## src/rtl/hamming_argmin.sv

```systemverilog
// Frame-wise argmin over a stream of Hamming distances: tracks the smallest
// distance, its first index, the number of candidates under threshold and the frame size.
module hamming_argmin #(
  parameter int DIST_W = 9,
  parameter int IDX_W  = 8
) (
  input  logic              clk,
  input  logic              rst,
  input  logic              in_valid,
  output logic              in_ready,
  input  logic [DIST_W-1:0] in_dist,
  input  logic              in_last,
  input  logic [DIST_W-1:0] threshold,
  output logic              out_valid,
  input  logic              out_ready,
  output logic [DIST_W-1:0] out_min_dist,
  output logic [IDX_W-1:0]  out_min_idx,
  output logic [IDX_W:0]    out_match_cnt,
  output logic [IDX_W:0]    out_count,
  output logic              out_overflow
);

  typedef enum logic [1:0] {IDLE, ACCUM, DONE} state_t;

  localparam logic [IDX_W:0]   CNT_ONE = (IDX_W + 1)'(1);
  localparam logic [IDX_W:0]   FULL    = {1'b1, {IDX_W{1'b0}}};
  localparam logic [IDX_W:0]   CNT_MAX = FULL + CNT_ONE;
  localparam logic [IDX_W-1:0] IDX_ONE = IDX_W'(1);
  localparam logic [IDX_W-1:0] IDX_MAX = '1;

  state_t            state_q, state_d;
  logic              in_ready_q, in_ready_d;
  logic              out_valid_q, out_valid_d;
  logic [DIST_W-1:0] min_dist_q, min_dist_d;
  logic [DIST_W-1:0] thr_q, thr_d;
  logic [IDX_W-1:0]  min_idx_q, min_idx_d;
  logic [IDX_W-1:0]  idx_q, idx_d;
  logic [IDX_W:0]    match_q, match_d;
  logic [IDX_W:0]    count_q, count_d;
  logic              ovf_q, ovf_d;

  logic              accept;
  logic              post_sat;
  logic [IDX_W-1:0]  beat_idx;

  always_comb begin
    state_d    = state_q;
    min_dist_d = min_dist_q;
    thr_d      = thr_q;
    min_idx_d  = min_idx_q;
    idx_d      = idx_q;
    match_d    = match_q;
    count_d    = count_q;
    ovf_d      = ovf_q;

    accept   = in_valid && in_ready_q;
    // Once 2^IDX_W beats are in, every further beat shares the last index
    // and must not claim the minimum position.
    post_sat = (count_q >= FULL);
    beat_idx = post_sat ? IDX_MAX : idx_q + IDX_ONE;

    case (state_q)
      IDLE: begin
        if (accept) begin
          min_dist_d = in_dist;
          min_idx_d  = '0;
          idx_d      = '0;
          count_d    = CNT_ONE;
          thr_d      = threshold;
          match_d    = (in_dist <= threshold) ? CNT_ONE : '0;
          ovf_d      = 1'b0;
          state_d    = in_last ? DONE : ACCUM;
        end
      end
      ACCUM: begin
        if (accept) begin
          if (in_dist < min_dist_q) begin
            min_dist_d = in_dist;
            if (!post_sat) min_idx_d = beat_idx;
          end
          idx_d = beat_idx;
          if (count_q != CNT_MAX) count_d = count_q + CNT_ONE;
          if ((in_dist <= thr_q) && (match_q != FULL)) match_d = match_q + CNT_ONE;
          if (post_sat) ovf_d = 1'b1;
          if (in_last) state_d = DONE;
        end
      end
      DONE: begin
        if (out_ready) state_d = IDLE;
      end
      default: state_d = IDLE;
    endcase

    out_valid_d = (state_d == DONE);
    in_ready_d  = (state_d != DONE);
  end

  always_ff @(posedge clk) begin
    if (rst) begin
      state_q     <= IDLE;
      in_ready_q  <= 1'b1;
      out_valid_q <= 1'b0;
      min_dist_q  <= '0;
      thr_q       <= '0;
      min_idx_q   <= '0;
      idx_q       <= '0;
      match_q     <= '0;
      count_q     <= '0;
      ovf_q       <= 1'b0;
    end else begin
      state_q     <= state_d;
      in_ready_q  <= in_ready_d;
      out_valid_q <= out_valid_d;
      min_dist_q  <= min_dist_d;
      thr_q       <= thr_d;
      min_idx_q   <= min_idx_d;
      idx_q       <= idx_d;
      match_q     <= match_d;
      count_q     <= count_d;
      ovf_q       <= ovf_d;
    end
  end

  assign in_ready      = in_ready_q;
  assign out_valid     = out_valid_q;
  assign out_min_dist  = min_dist_q;
  assign out_min_idx   = min_idx_q;
  assign out_match_cnt = match_q;
  assign out_count     = count_q;
  assign out_overflow  = ovf_q;

endmodule
```

## config.mk

```make
export PLATFORM = ihp-sg13g2
export DESIGN_NAME = hamming_argmin
export DESIGN_NICKNAME = d
export VERILOG_FILES = /design/src/rtl/hamming_argmin.sv
export SDC_FILE = /design/constraint.sdc
export NUM_CORES = 1
export LEC_CHECK = 0
export BUFFER_PORTS_ARGS = -buffer_cell sg13g2_buf_4
export CAP_MARGIN = 20
export CORE_ASPECT_RATIO = 0.5
export CORE_UTILIZATION = 59
export CTS_BUF_LIST = sg13g2_buf_4
export DETAILED_ROUTE_END_ITERATION = 10
export HOLD_SLACK_MARGIN = 0.06
export PLACE_DENSITY = 0.88
export SETUP_SLACK_MARGIN = 0.1
export SKIP_LAST_GASP = 1
export SLEW_MARGIN = 20
export SYNTH_ARGS = -nofsm -noshare
export SYNTH_HDL_FRONTEND = slang
export SYNTH_SLANG_ARGS = --single-unit
```

## constraint.sdc

```tcl
create_clock -name clk -period 1.66 [get_ports clk]
set_clock_uncertainty 0.05 [all_clocks]
set_input_delay 0.332 -clock clk [delete_from_list [all_inputs] [get_ports clk]]
set_output_delay 0.332 -clock clk [all_outputs]
set_load 0.1 [all_outputs]
```

# Word level (Yosys, flattened, before mapping)
# Index checks and enable logic that the tools add are counted.
# W data, S select, Z words.
# word_totals
ff_bits	57
output_inout_bits	38
elab_cells	72
# classes
addsub	3
magnitude_cmp	4
eq_ne	13
mux	31
reduce_logical	11
# ops
op	n
$mux W9	9
$pmux W9 S2	3
$mux W8	6
$pmux W8 S2	2
$add A9 B1 Y9 const B	2
$le A9 B9 Y1	2
$ne A9 B9 Y1 const B	2
$ne A2 B2 Y1 const B	8
$reduce_and A4 Y1	4
$mux W2	5
$ge A9 B9 Y1 const B	1
$lt A9 B9 Y1	1
$add A8 B1 Y8 const B	1
$pmux W2 S3	1
$reduce_and A5 Y1	1
$eq A2 B2 Y1 const B	2
$mux W1	4
$reduce_and A3 Y1	1
$eq A2 B1 Y1 const B	1
$logic_and A1 B1 Y1	2
$logic_not A2 Y1	1
$pmux W1 S2	1
$reduce_and A2 Y1	1
$reduce_bool A2 Y1	1

# Logic depth before layout (Yosys ltp)
# Gate-level depths: netlist (run 1).
# logic_depth
depth_word	6
depth_mapped	9
ltp_nobuf	6

# Least setup slack after synthesis (run 1)
# Ideal clock, no wire load.
# synth_path
path_kind	register to register
startpoint	register state_q[1]
endpoint	register min_dist_q[0] (netlist: out_min_dist[0])
setup_time_ns	0.122
t_arrival_ns	1.457
required_ns	1.488
setup_slack_ns	0.031
path_stages_with_launch	9
path_cell_list	dfrbpq_1 > buf_8 > nand3b_1 > o21ai_1 > o21ai_1 > a21oi_2 > and2_1 > buf_8 > mux2_1
# synth_between
elab_chain_cells	3
word_cells_on_any_way	8
# synth_rtl
item	line_no	source
start, declared	31	state_t state_q, state_d;
start signal, assigned	111	state_q <= state_d;
$eq A2 B1 Y1 or $logic_not A2 Y1 (tied branches)	62	case (state_q)
$ne A2 B2 Y1 (no source line) or $reduce_bool A2 Y1 (tied branches)	--	
$reduce_and A4 Y1 (no source line)	--	
end signal, assigned	114	min_dist_q <= min_dist_d;
end, declared	34	logic [DIST_W-1:0] min_dist_q, min_dist_d;
# Parallel ways exist; a longest one is shown, timed or not.
# A chain may end at the register's enable or synchronous reset.

# Worst setup path in the final report (run 1)
# layout_path
startpoint	register state_q[1]
endpoint	register min_dist_q[4] (netlist: out_min_dist[4])
# The elaborated chain is that of the path after synthesis.

==> summary.md, run 1 <==
| Metric | Value |
|---|---|
| Pre-CTS setup slack | `-50.1 ps` |
| Worst Path Required | `1730 ps` |
| I/O pins | `slightly above 60` |
| Crit-path max FO | `8` |
| Hold Crit Class | `primary input to register` |
| Number of buffers inserted by port buffering | `60` |
| Vias | `roughly 3200` |
| DR iter-0 viols | `about 170` |
| Final Hold Viols | `0` |
| Number of synthesis warnings | `1` |
| RSZ-0062 raised after global routing | `false` |
| Startpoint types | `register` |
| Die height | `109 um` |
| Grt ovf | `0` |
| Vias per cell | `5.77` |
| Tightest Pin Transition | `278 ps` |
| GP Congestion | `0.506` |
| Leakage power | `208 nW` |
| Routed len/inst | `22.0 um` |
| Period utilization | `85.6%` |
| Clock slew at reported path FFs | `60 ps` |
| Worst IR Drop VDD | `around 5.3 mV` |
| Setup CP Type | `register to register` |
| NumNets Final | `just under 600` |
| Dominant synthesized flop cell | `dfrbpq_1` |
| Max frequency | `704 MHz` |
| H-tree depth | `3` |
| Fin. max-slew vios | `0` |
| Final ANT Viol Nets | `0` |
| Fin Setup TNS | `0 ps` |
| Initial antenna violation count | `0` |
| Final WL | `roughly 12 mm` |
| Fillcell total | `between 500 and 600` |
| CP endpoint kind | `register` |
| Seq cells post-synth | `56` |
| Largest net degree at the start of global routing | `9` |
| Core Box Area | `approximately 11000 sq um` |
| Most frequent cells in the layout | `buf_4 (70), tiehi (56), dfrbpq_1 (44), nand2_1 (42), o21ai_1 (37)` |
| Post-route DRC | `0` |
| Vias in the first global route | `3281` |
| Share of cells above drive strength 1 | `between 15 and 20%` |
| Most common cell after layout, fill and taps aside | `buf_4` |
| Ant. Diodes | `0` |
| Yosys cell types | `34` |
| GR Util All Layers | `8.59%` |
| Starting Density | `60.7%` |
| # Taps | `0` |
| Gate Count Post-Synth | `427` |
| Area delta synth->final | `22.4%` |
| Clk sinks | `56` |
| Status | `finished, final reports clean` |
| First-pass GRT wire length | `about 20 mm` |
| Final Util | `around three quarters` |
| Synth Cell Area | `roughly 6400 sq um` |
| Hold_ws | `roughly 220 ps` |
| Clock Latency Late Sink | `240 ps` |
| Core Rows | `19` |
| Per-instance average area after synthesis | `between 10 and 15 sq um` |
| Number of buffers created by CTS | `9` |
| Rel. slew slack | `88.9%` |
| Final setup vio count | `0` |
| Max-fanout violation count | `0` |
| Power Dens Cells | `364 nW/um^2` |
| Final HPWL DP | `9.66 mm` |
| Max Cap Violations | `0` |
| CTS max path bufs | `2` |
| Seq/Total Area, Yosys | `between 40% and 50%` |
| CTS tree | `done` |
| Period minus WS final | `around 1400 ps` |
| Final worst setup slack | `239 ps` |
| CTS root buf | `buf_4` |
| Die Wd | `182 um` |
| Pre-Repair DR Iteration Count | `4` |
| Die area | `19800 sq um` |
| CP Data Arrival Time | `1490 ps` |
## report_power, final
part | internal (mW) | switching, mW
registers | 1.87 | 0.0251
clock network | 0.213 | 0.301
logic | 0.170 | 0.271
## cell usage after synthesis (8+ instances only)
cell | n | area [sq um]
nand2b_1 | 23 | 209
o21ai_1 | 37 | 336
nand3_1 | 16 | 145
buf_2 | 10 | 90.7
a21o_1 | 8 | 102
nor3_1 | 17 | 154
a21oi_1 | 31 | 281
xor2_1 | 9 | 131
buf_1 | 15 | 109
mux2_1 | 16 | 290
nor2b_1 | 27 | 245
xnor2_1 | 9 | 131
nand2_1 | 42 | 305
inv_1 | 20 | 109
dfrbpq_1 | 56 | 2740
a221oi_1 | 9 | 131
nor2_1 | 30 | 218
## cells by family after synthesis
logic type	Yosys count	synth area share [%]
xor gates and xnor gates	18	4.09
other	1	0.114
buffers and inverters	50	6.25
and+or+nand+nor	194	27.3
AOI/OAI and AO/OA	92	14.7
DFF	56	43.0
muxes	16	4.55
## stage by stage
step | std cells | power, mW | area, sq um
final | 560 | 2.85 | 7810
after global routing | 560 | 2.95 | 7810
after CTS | 559 | 2.85 | 7790
after detailed placement | 543 | 2.35 | 7620
after global placement | 543 | 2.34 | 7620
after floorplan | 482 | 2.23 | 6800
## area by class of cell
cell class | count | area (sq um) | share of cell area [%]
flip-flops and latches | 56 | 2770 | 35.4
clock inverters | 7 | 38.1 | 0.488
tie cells | 56 | 406 | 5.20
clock buffers | 9 | 131 | 1.67
repair buffers | 92 | 1120 | 14.3
inverters | 20 | 109 | 1.39
multi-input cells | 320 | 3250 | 41.5
## worst max-delay path: stages (launching register included)
cell and delay (ps):
dfrbpq_2 230, nand3b_1 130, o21ai_1 170, buf_1 130, or4_1 130, and2_1 120, buf_2 160, mux2_1 190
## registers in the layout, summed over array words and instances (netlist names)
| register | count |
|---|---|
| in_ready | 1 |
| idx_q | 8 |
| out_min_dist | 9 |
| state_q | 2 |
| out_min_idx | 8 |
| thr_q | 9 |
| out_overflow | 1 |
| out_match_cnt | 9 |
| out_count | 9 |
## metal layers
| layer | GRT usage, % | wire length [um] | up-vias | part of all wire, % |
|---|---|---|---|---|
| Metal1 | - | - | 1711 | - |
| Metal2 | 21.8 | 6590 | 1434 | 54 |
| Metal3 | 13.5 | 5420 | 86 | 44 |
| Metal4 | 0.0684 | 283 | 2 | 2.3 |
| Metal5 | 0 | 21 | - | 0.17 |
## repair_timing
| item | in CTS | in global routing |
|---|---|---|
| hold buffers | 0 | 0 |
| gates resized for setup | 0 | 3 |
| endpoints found under the setup margin | 0 | 15 |
| hold endpoints to repair | 0 | 0 |
| setup buffers | 0 | 1 |
## worst paths after layout
path / from / endpoint / slack, ps / depth (start not counted)
setup / recovery: state_q[1] / out_min_dist[4] / 240 / 7
hold / removal: threshold[8] / thr_q[8] / 220 / 3
setup reg to reg: state_q[1] / out_min_dist[4] / 240 / 7
hold reg to reg: thr_q[7] / thr_q[7] / 250 / 2
(Power assumes the default switching activity.)
==> run 2, diff against run 1 <==
--- a/config.mk
+++ b/config.mk
@@ -5,14 +5,15 @@
 export SDC_FILE = /design/constraint.sdc
 export NUM_CORES = 1
 export LEC_CHECK = 0
+export ABC_AREA = 1
 export BUFFER_PORTS_ARGS = -buffer_cell sg13g2_buf_4
 export CAP_MARGIN = 20
 export CORE_ASPECT_RATIO = 0.5
-export CORE_UTILIZATION = 59
+export CORE_UTILIZATION = 58
 export CTS_BUF_LIST = sg13g2_buf_4
 export DETAILED_ROUTE_END_ITERATION = 10
 export HOLD_SLACK_MARGIN = 0.06
-export PLACE_DENSITY = 0.88
+export PLACE_DENSITY = 0.87
 export SETUP_SLACK_MARGIN = 0.1
 export SKIP_LAST_GASP = 1
 export SLEW_MARGIN = 20
==> run 2 against run 1 <==
Effect of this change:
- sequential cell count is the same
- register-to-register slack improved by 30 ps
- area after synthesis decreased by 6.8%
- maximum frequency increased by 2.2%
- first-iteration DRC count down 7.5%
- synthesized cell count is 3.0% higher
- final cell count rose by 3.8%
- non-clock buffer count is 10 lower
- final area down 5.0%
- sequential power up 6%
- core utilization increased by 2.2 points
- power grew 13%
- critical path type unchanged
- largest cell class is now sequential cells
- largest power group unchanged
==> summary.md, run 2 <==
| Metric | Value |
|---|---|
| Synth Cell Area | `5950 sq um` |
| Startpoint types | `register` |
| Period minus WS final | `~1400 ps` |
| Area delta synth->final | `24.7%` |
| Setup CP Type | `register to register` |
| Clock slew at reported path FFs | `50 ps` |
| Post-synth top cells | `nand2_1 (87), nor2_1 (60), dfrbpq_1 (56), inv_1 (56), a21oi_1 (33)` |
| Seq cells post-synth | `56` |
| I/O pins | `61` |
| Yosys top cell area share | `46.1%` |
| Vias in the first global route | `3063` |
| Clock Latency Late Sink | `240 ps` |
| CTS root buf | `buf_4` |
| Yosys cell types | `29` |
| Seq/Total Area, Yosys | `between 40% and 50%` |
| Reg2reg path depth | `14` |
| Max frequency | `around 720 MHz` |
| Fin Setup TNS | `0 ps` |
| Initial antenna violation count | `0` |
| Worst IR Drop VDD | `7.60 mV` |
| Most common cell after layout, fill and taps aside | `nand2_1` |
| Worst R2R Setup Slack | `270 ps` |
| Largest net degree at the start of global routing | `9` |
| RSZ-0062 raised after global routing | `false` |
| Placed insts | `565` |
| Final Hold Viols | `0` |
| Gate Count Post-Synth | `440` |
| Final Cell Area | `7420 sq um` |
| Routed len/inst | `18.4 um` |
| Rel. slew slack | `between 80% and 90%` |
| Core Box Area | `9700 sq um` |
| Worst path cell trace | `nand2_2 > nor2_1 > inv_1 > nor2_1 > inv_1 > nor2_1 > inv_1 > nor2_2 > nand2_1 > nor2b_2 > nand2_1 > a21oi_1 > nand2_1 > a21oi_1` |
| Pre-CTS setup slack | `52.6 ps` |
| Post-route DRC | `0` |
| Pre-Repair DR Iteration Count | `4` |
| Die height | `107 um` |
| Synth area leader | `dfrbpq_1` |
| Tightest Pin Transition | `274 ps` |
| Final setup vio count | `0` |
| Placed Area | `between 7000 and 8000 sq um` |
| Ranking of synthesized cells by area | `dfrbpq_1 (46%), nand2_1 (11%), nor2_1 (7.3%)` |
| Final HPWL DP | `8.80 mm` |
| Share of cells above drive strength 1 | `between 10% and 20%` |
| Final WL | `10.7 mm` |
| CP max-delay cell | `dfrbpq_1` |
| Grt ovf | `0` |
| GP Congestion | `0.482` |
| Most frequent cells in the layout | `nand2_1 (87), buf_4 (70), inv_1 (63), nor2_1 (60), tiehi (56)` |
| Most common cell in the synthesized netlist | `nand2_1` |
| Worst reg2reg startpoint | `out_match_cnt[0]` |
| CTS max path bufs | `2` |
| NumNets Final | `599` |
| Critical hold path startpoint | `in_last` |
| Number of buffers created by CTS | `9` |
| Starting Density | `around three fifths` |
| DR iter-0 viols | `161` |
| Vias per cell | `5.29` |
| Worst path max stage delay | `230 ps` |
| Number of synthesis warnings | `1` |
| Die area | `about 19000 sq um` |
| CTS tree | `done` |
| CP endpoint kind | `register` |
| Crit-path max FO | `3` |
| Worst Hold Path Cells | `2` |
| Hold Crit Class | `primary input to register` |
| Vias | `3071` |
| Number of buffers inserted by port buffering | `60` |
| CP Data Arrival Time | `1450 ps` |
| # Taps | `0` |
| H-tree depth | `3` |
| Fin. max-slew vios | `0` |
| GR Util All Layers | `8.07%` |
| Final worst setup slack | `270 ps` |
| Worst r2r dst | `out_match_cnt[8]` |
| Leakage power | `183 nW` |
| Hold Crit Endpoint | `state_q[0]` |
| Period utilization | `83.7%` |
| Fillcell total | `445` |
| First-pass GRT wire length | `17.8 mm` |
| Max-fanout violation count | `0` |
| Ant. Diodes | `0` |
| Status | `finished, final reports clean` |
| Die Wd | `178 um` |
| Finished Layout Cells | `around 580` |
| Final ANT Viol Nets | `0` |
| Core Rows | `18` |
| Dominant synthesized flop cell | `dfrbpq_1` |
| Clk sinks | `56` |
| Worst Path Required | `1720 ps` |
| Power Dens Cells | `435 nW/um^2` |
| Max Cap Violations | `0` |
| Per-instance average area after synthesis | `13.5 sq um` |
[run 2: cell types whose count changed in the layout (fill, tap and decap cells not counted), moves of 10 or more]
cell | previous run | this run
inv_1 | 27 | 63
mux2_1 | 16 | 0
nand2_1 | 42 | 87
nand2_2 | 1 | 13
nand2b_1 | 22 | 7
nand3_1 | 16 | 26
nor2_1 | 30 | 60
nor2b_1 | 27 | 5
o21ai_1 | 37 | 27
[run 2: layout make-up]
cell class	count	area (sq um)	area share, %
Inverter	64	370	4.99
Sequential cell	56	2750	37.0
Clock buffer	9	131	1.76
Tie cell	56	406	5.48
Timing Repair Buffer	82	1040	14.1
Clock inverter	7	38.1	0.513
Multi-Input combinational cell	307	2680	36.2
[run 2: through the flow]
step | power, mW | utilization [%] | hold slack [ps]
after floorplan | 2.55 | - | 220
after global placement | 2.74 | 74.7 | 224
after detailed placement | 2.75 | 74.7 | 246
after CTS | 3.25 | 76.4 | 193
after global routing | 3.36 | 76.5 | 182
final | 3.23 | 76.5 | 212
[run 2: logic make-up (layout without fill, tap and decap cells)]
| logic type | count (synthesis) | count (layout) | share of synthesized area, % |
|---|---|---|---|
| and+or+nand+nor | 222 | 222 | 30.5 |
| other | 1 | 56 | 0.122 |
| DFF | 56 | 56 | 46.1 |
| AOI/OAI and AO/OA | 82 | 82 | 13.8 |
| xor gates and xnor gates | 3 | 3 | 0.732 |
| buffers and inverters | 76 | 162 | 8.66 |
[run 2: metal layers]
layer   share of wire (%)  routed length, um  GRT usage (%)
Metal4                5.2                552          0.397
Metal3                 42               4440           11.9
Metal5                  0                  0              0
Metal2                 53               5700           21.2
[run 2: timing repair]
action                     in CTS  in global routing
setup buffers                   0                  0
hold buffers                    0                  0
setup endpoints to repair       0                  4
gates resized for setup         0                  3
[run 2: how the worst max path moves through the flow]
stage,from,to,slack (ps),cells past startpoint
floorplan,out_match_cnt[1],out_match_cnt[8],100,14
global placement,in_dist[2],out_min_dist[3],90,17
detailed placement,in_dist[0],out_min_idx[5],50,18
CTS,out_min_dist[0],out_min_idx[5],260,16
global route,out_match_cnt[0],out_match_cnt[8],110,14
finish,out_match_cnt[0],out_match_cnt[8],270,14
[run 2: where the power goes]
group	internal, mW	switching, mW
Sequential	1.95	0.0520
Clock	0.213	0.289
Combinational	0.219	0.499
Total	2.39	0.840
[run 2: critical path, delay by kind of cell (launching register included)]
kind                   cells  cell delay [ps]
buffers and inverters      3              190
AND/OR/NAND/NOR            9              660
AO/OA/AOI/OAI              2              150
flip-flops                 1              230
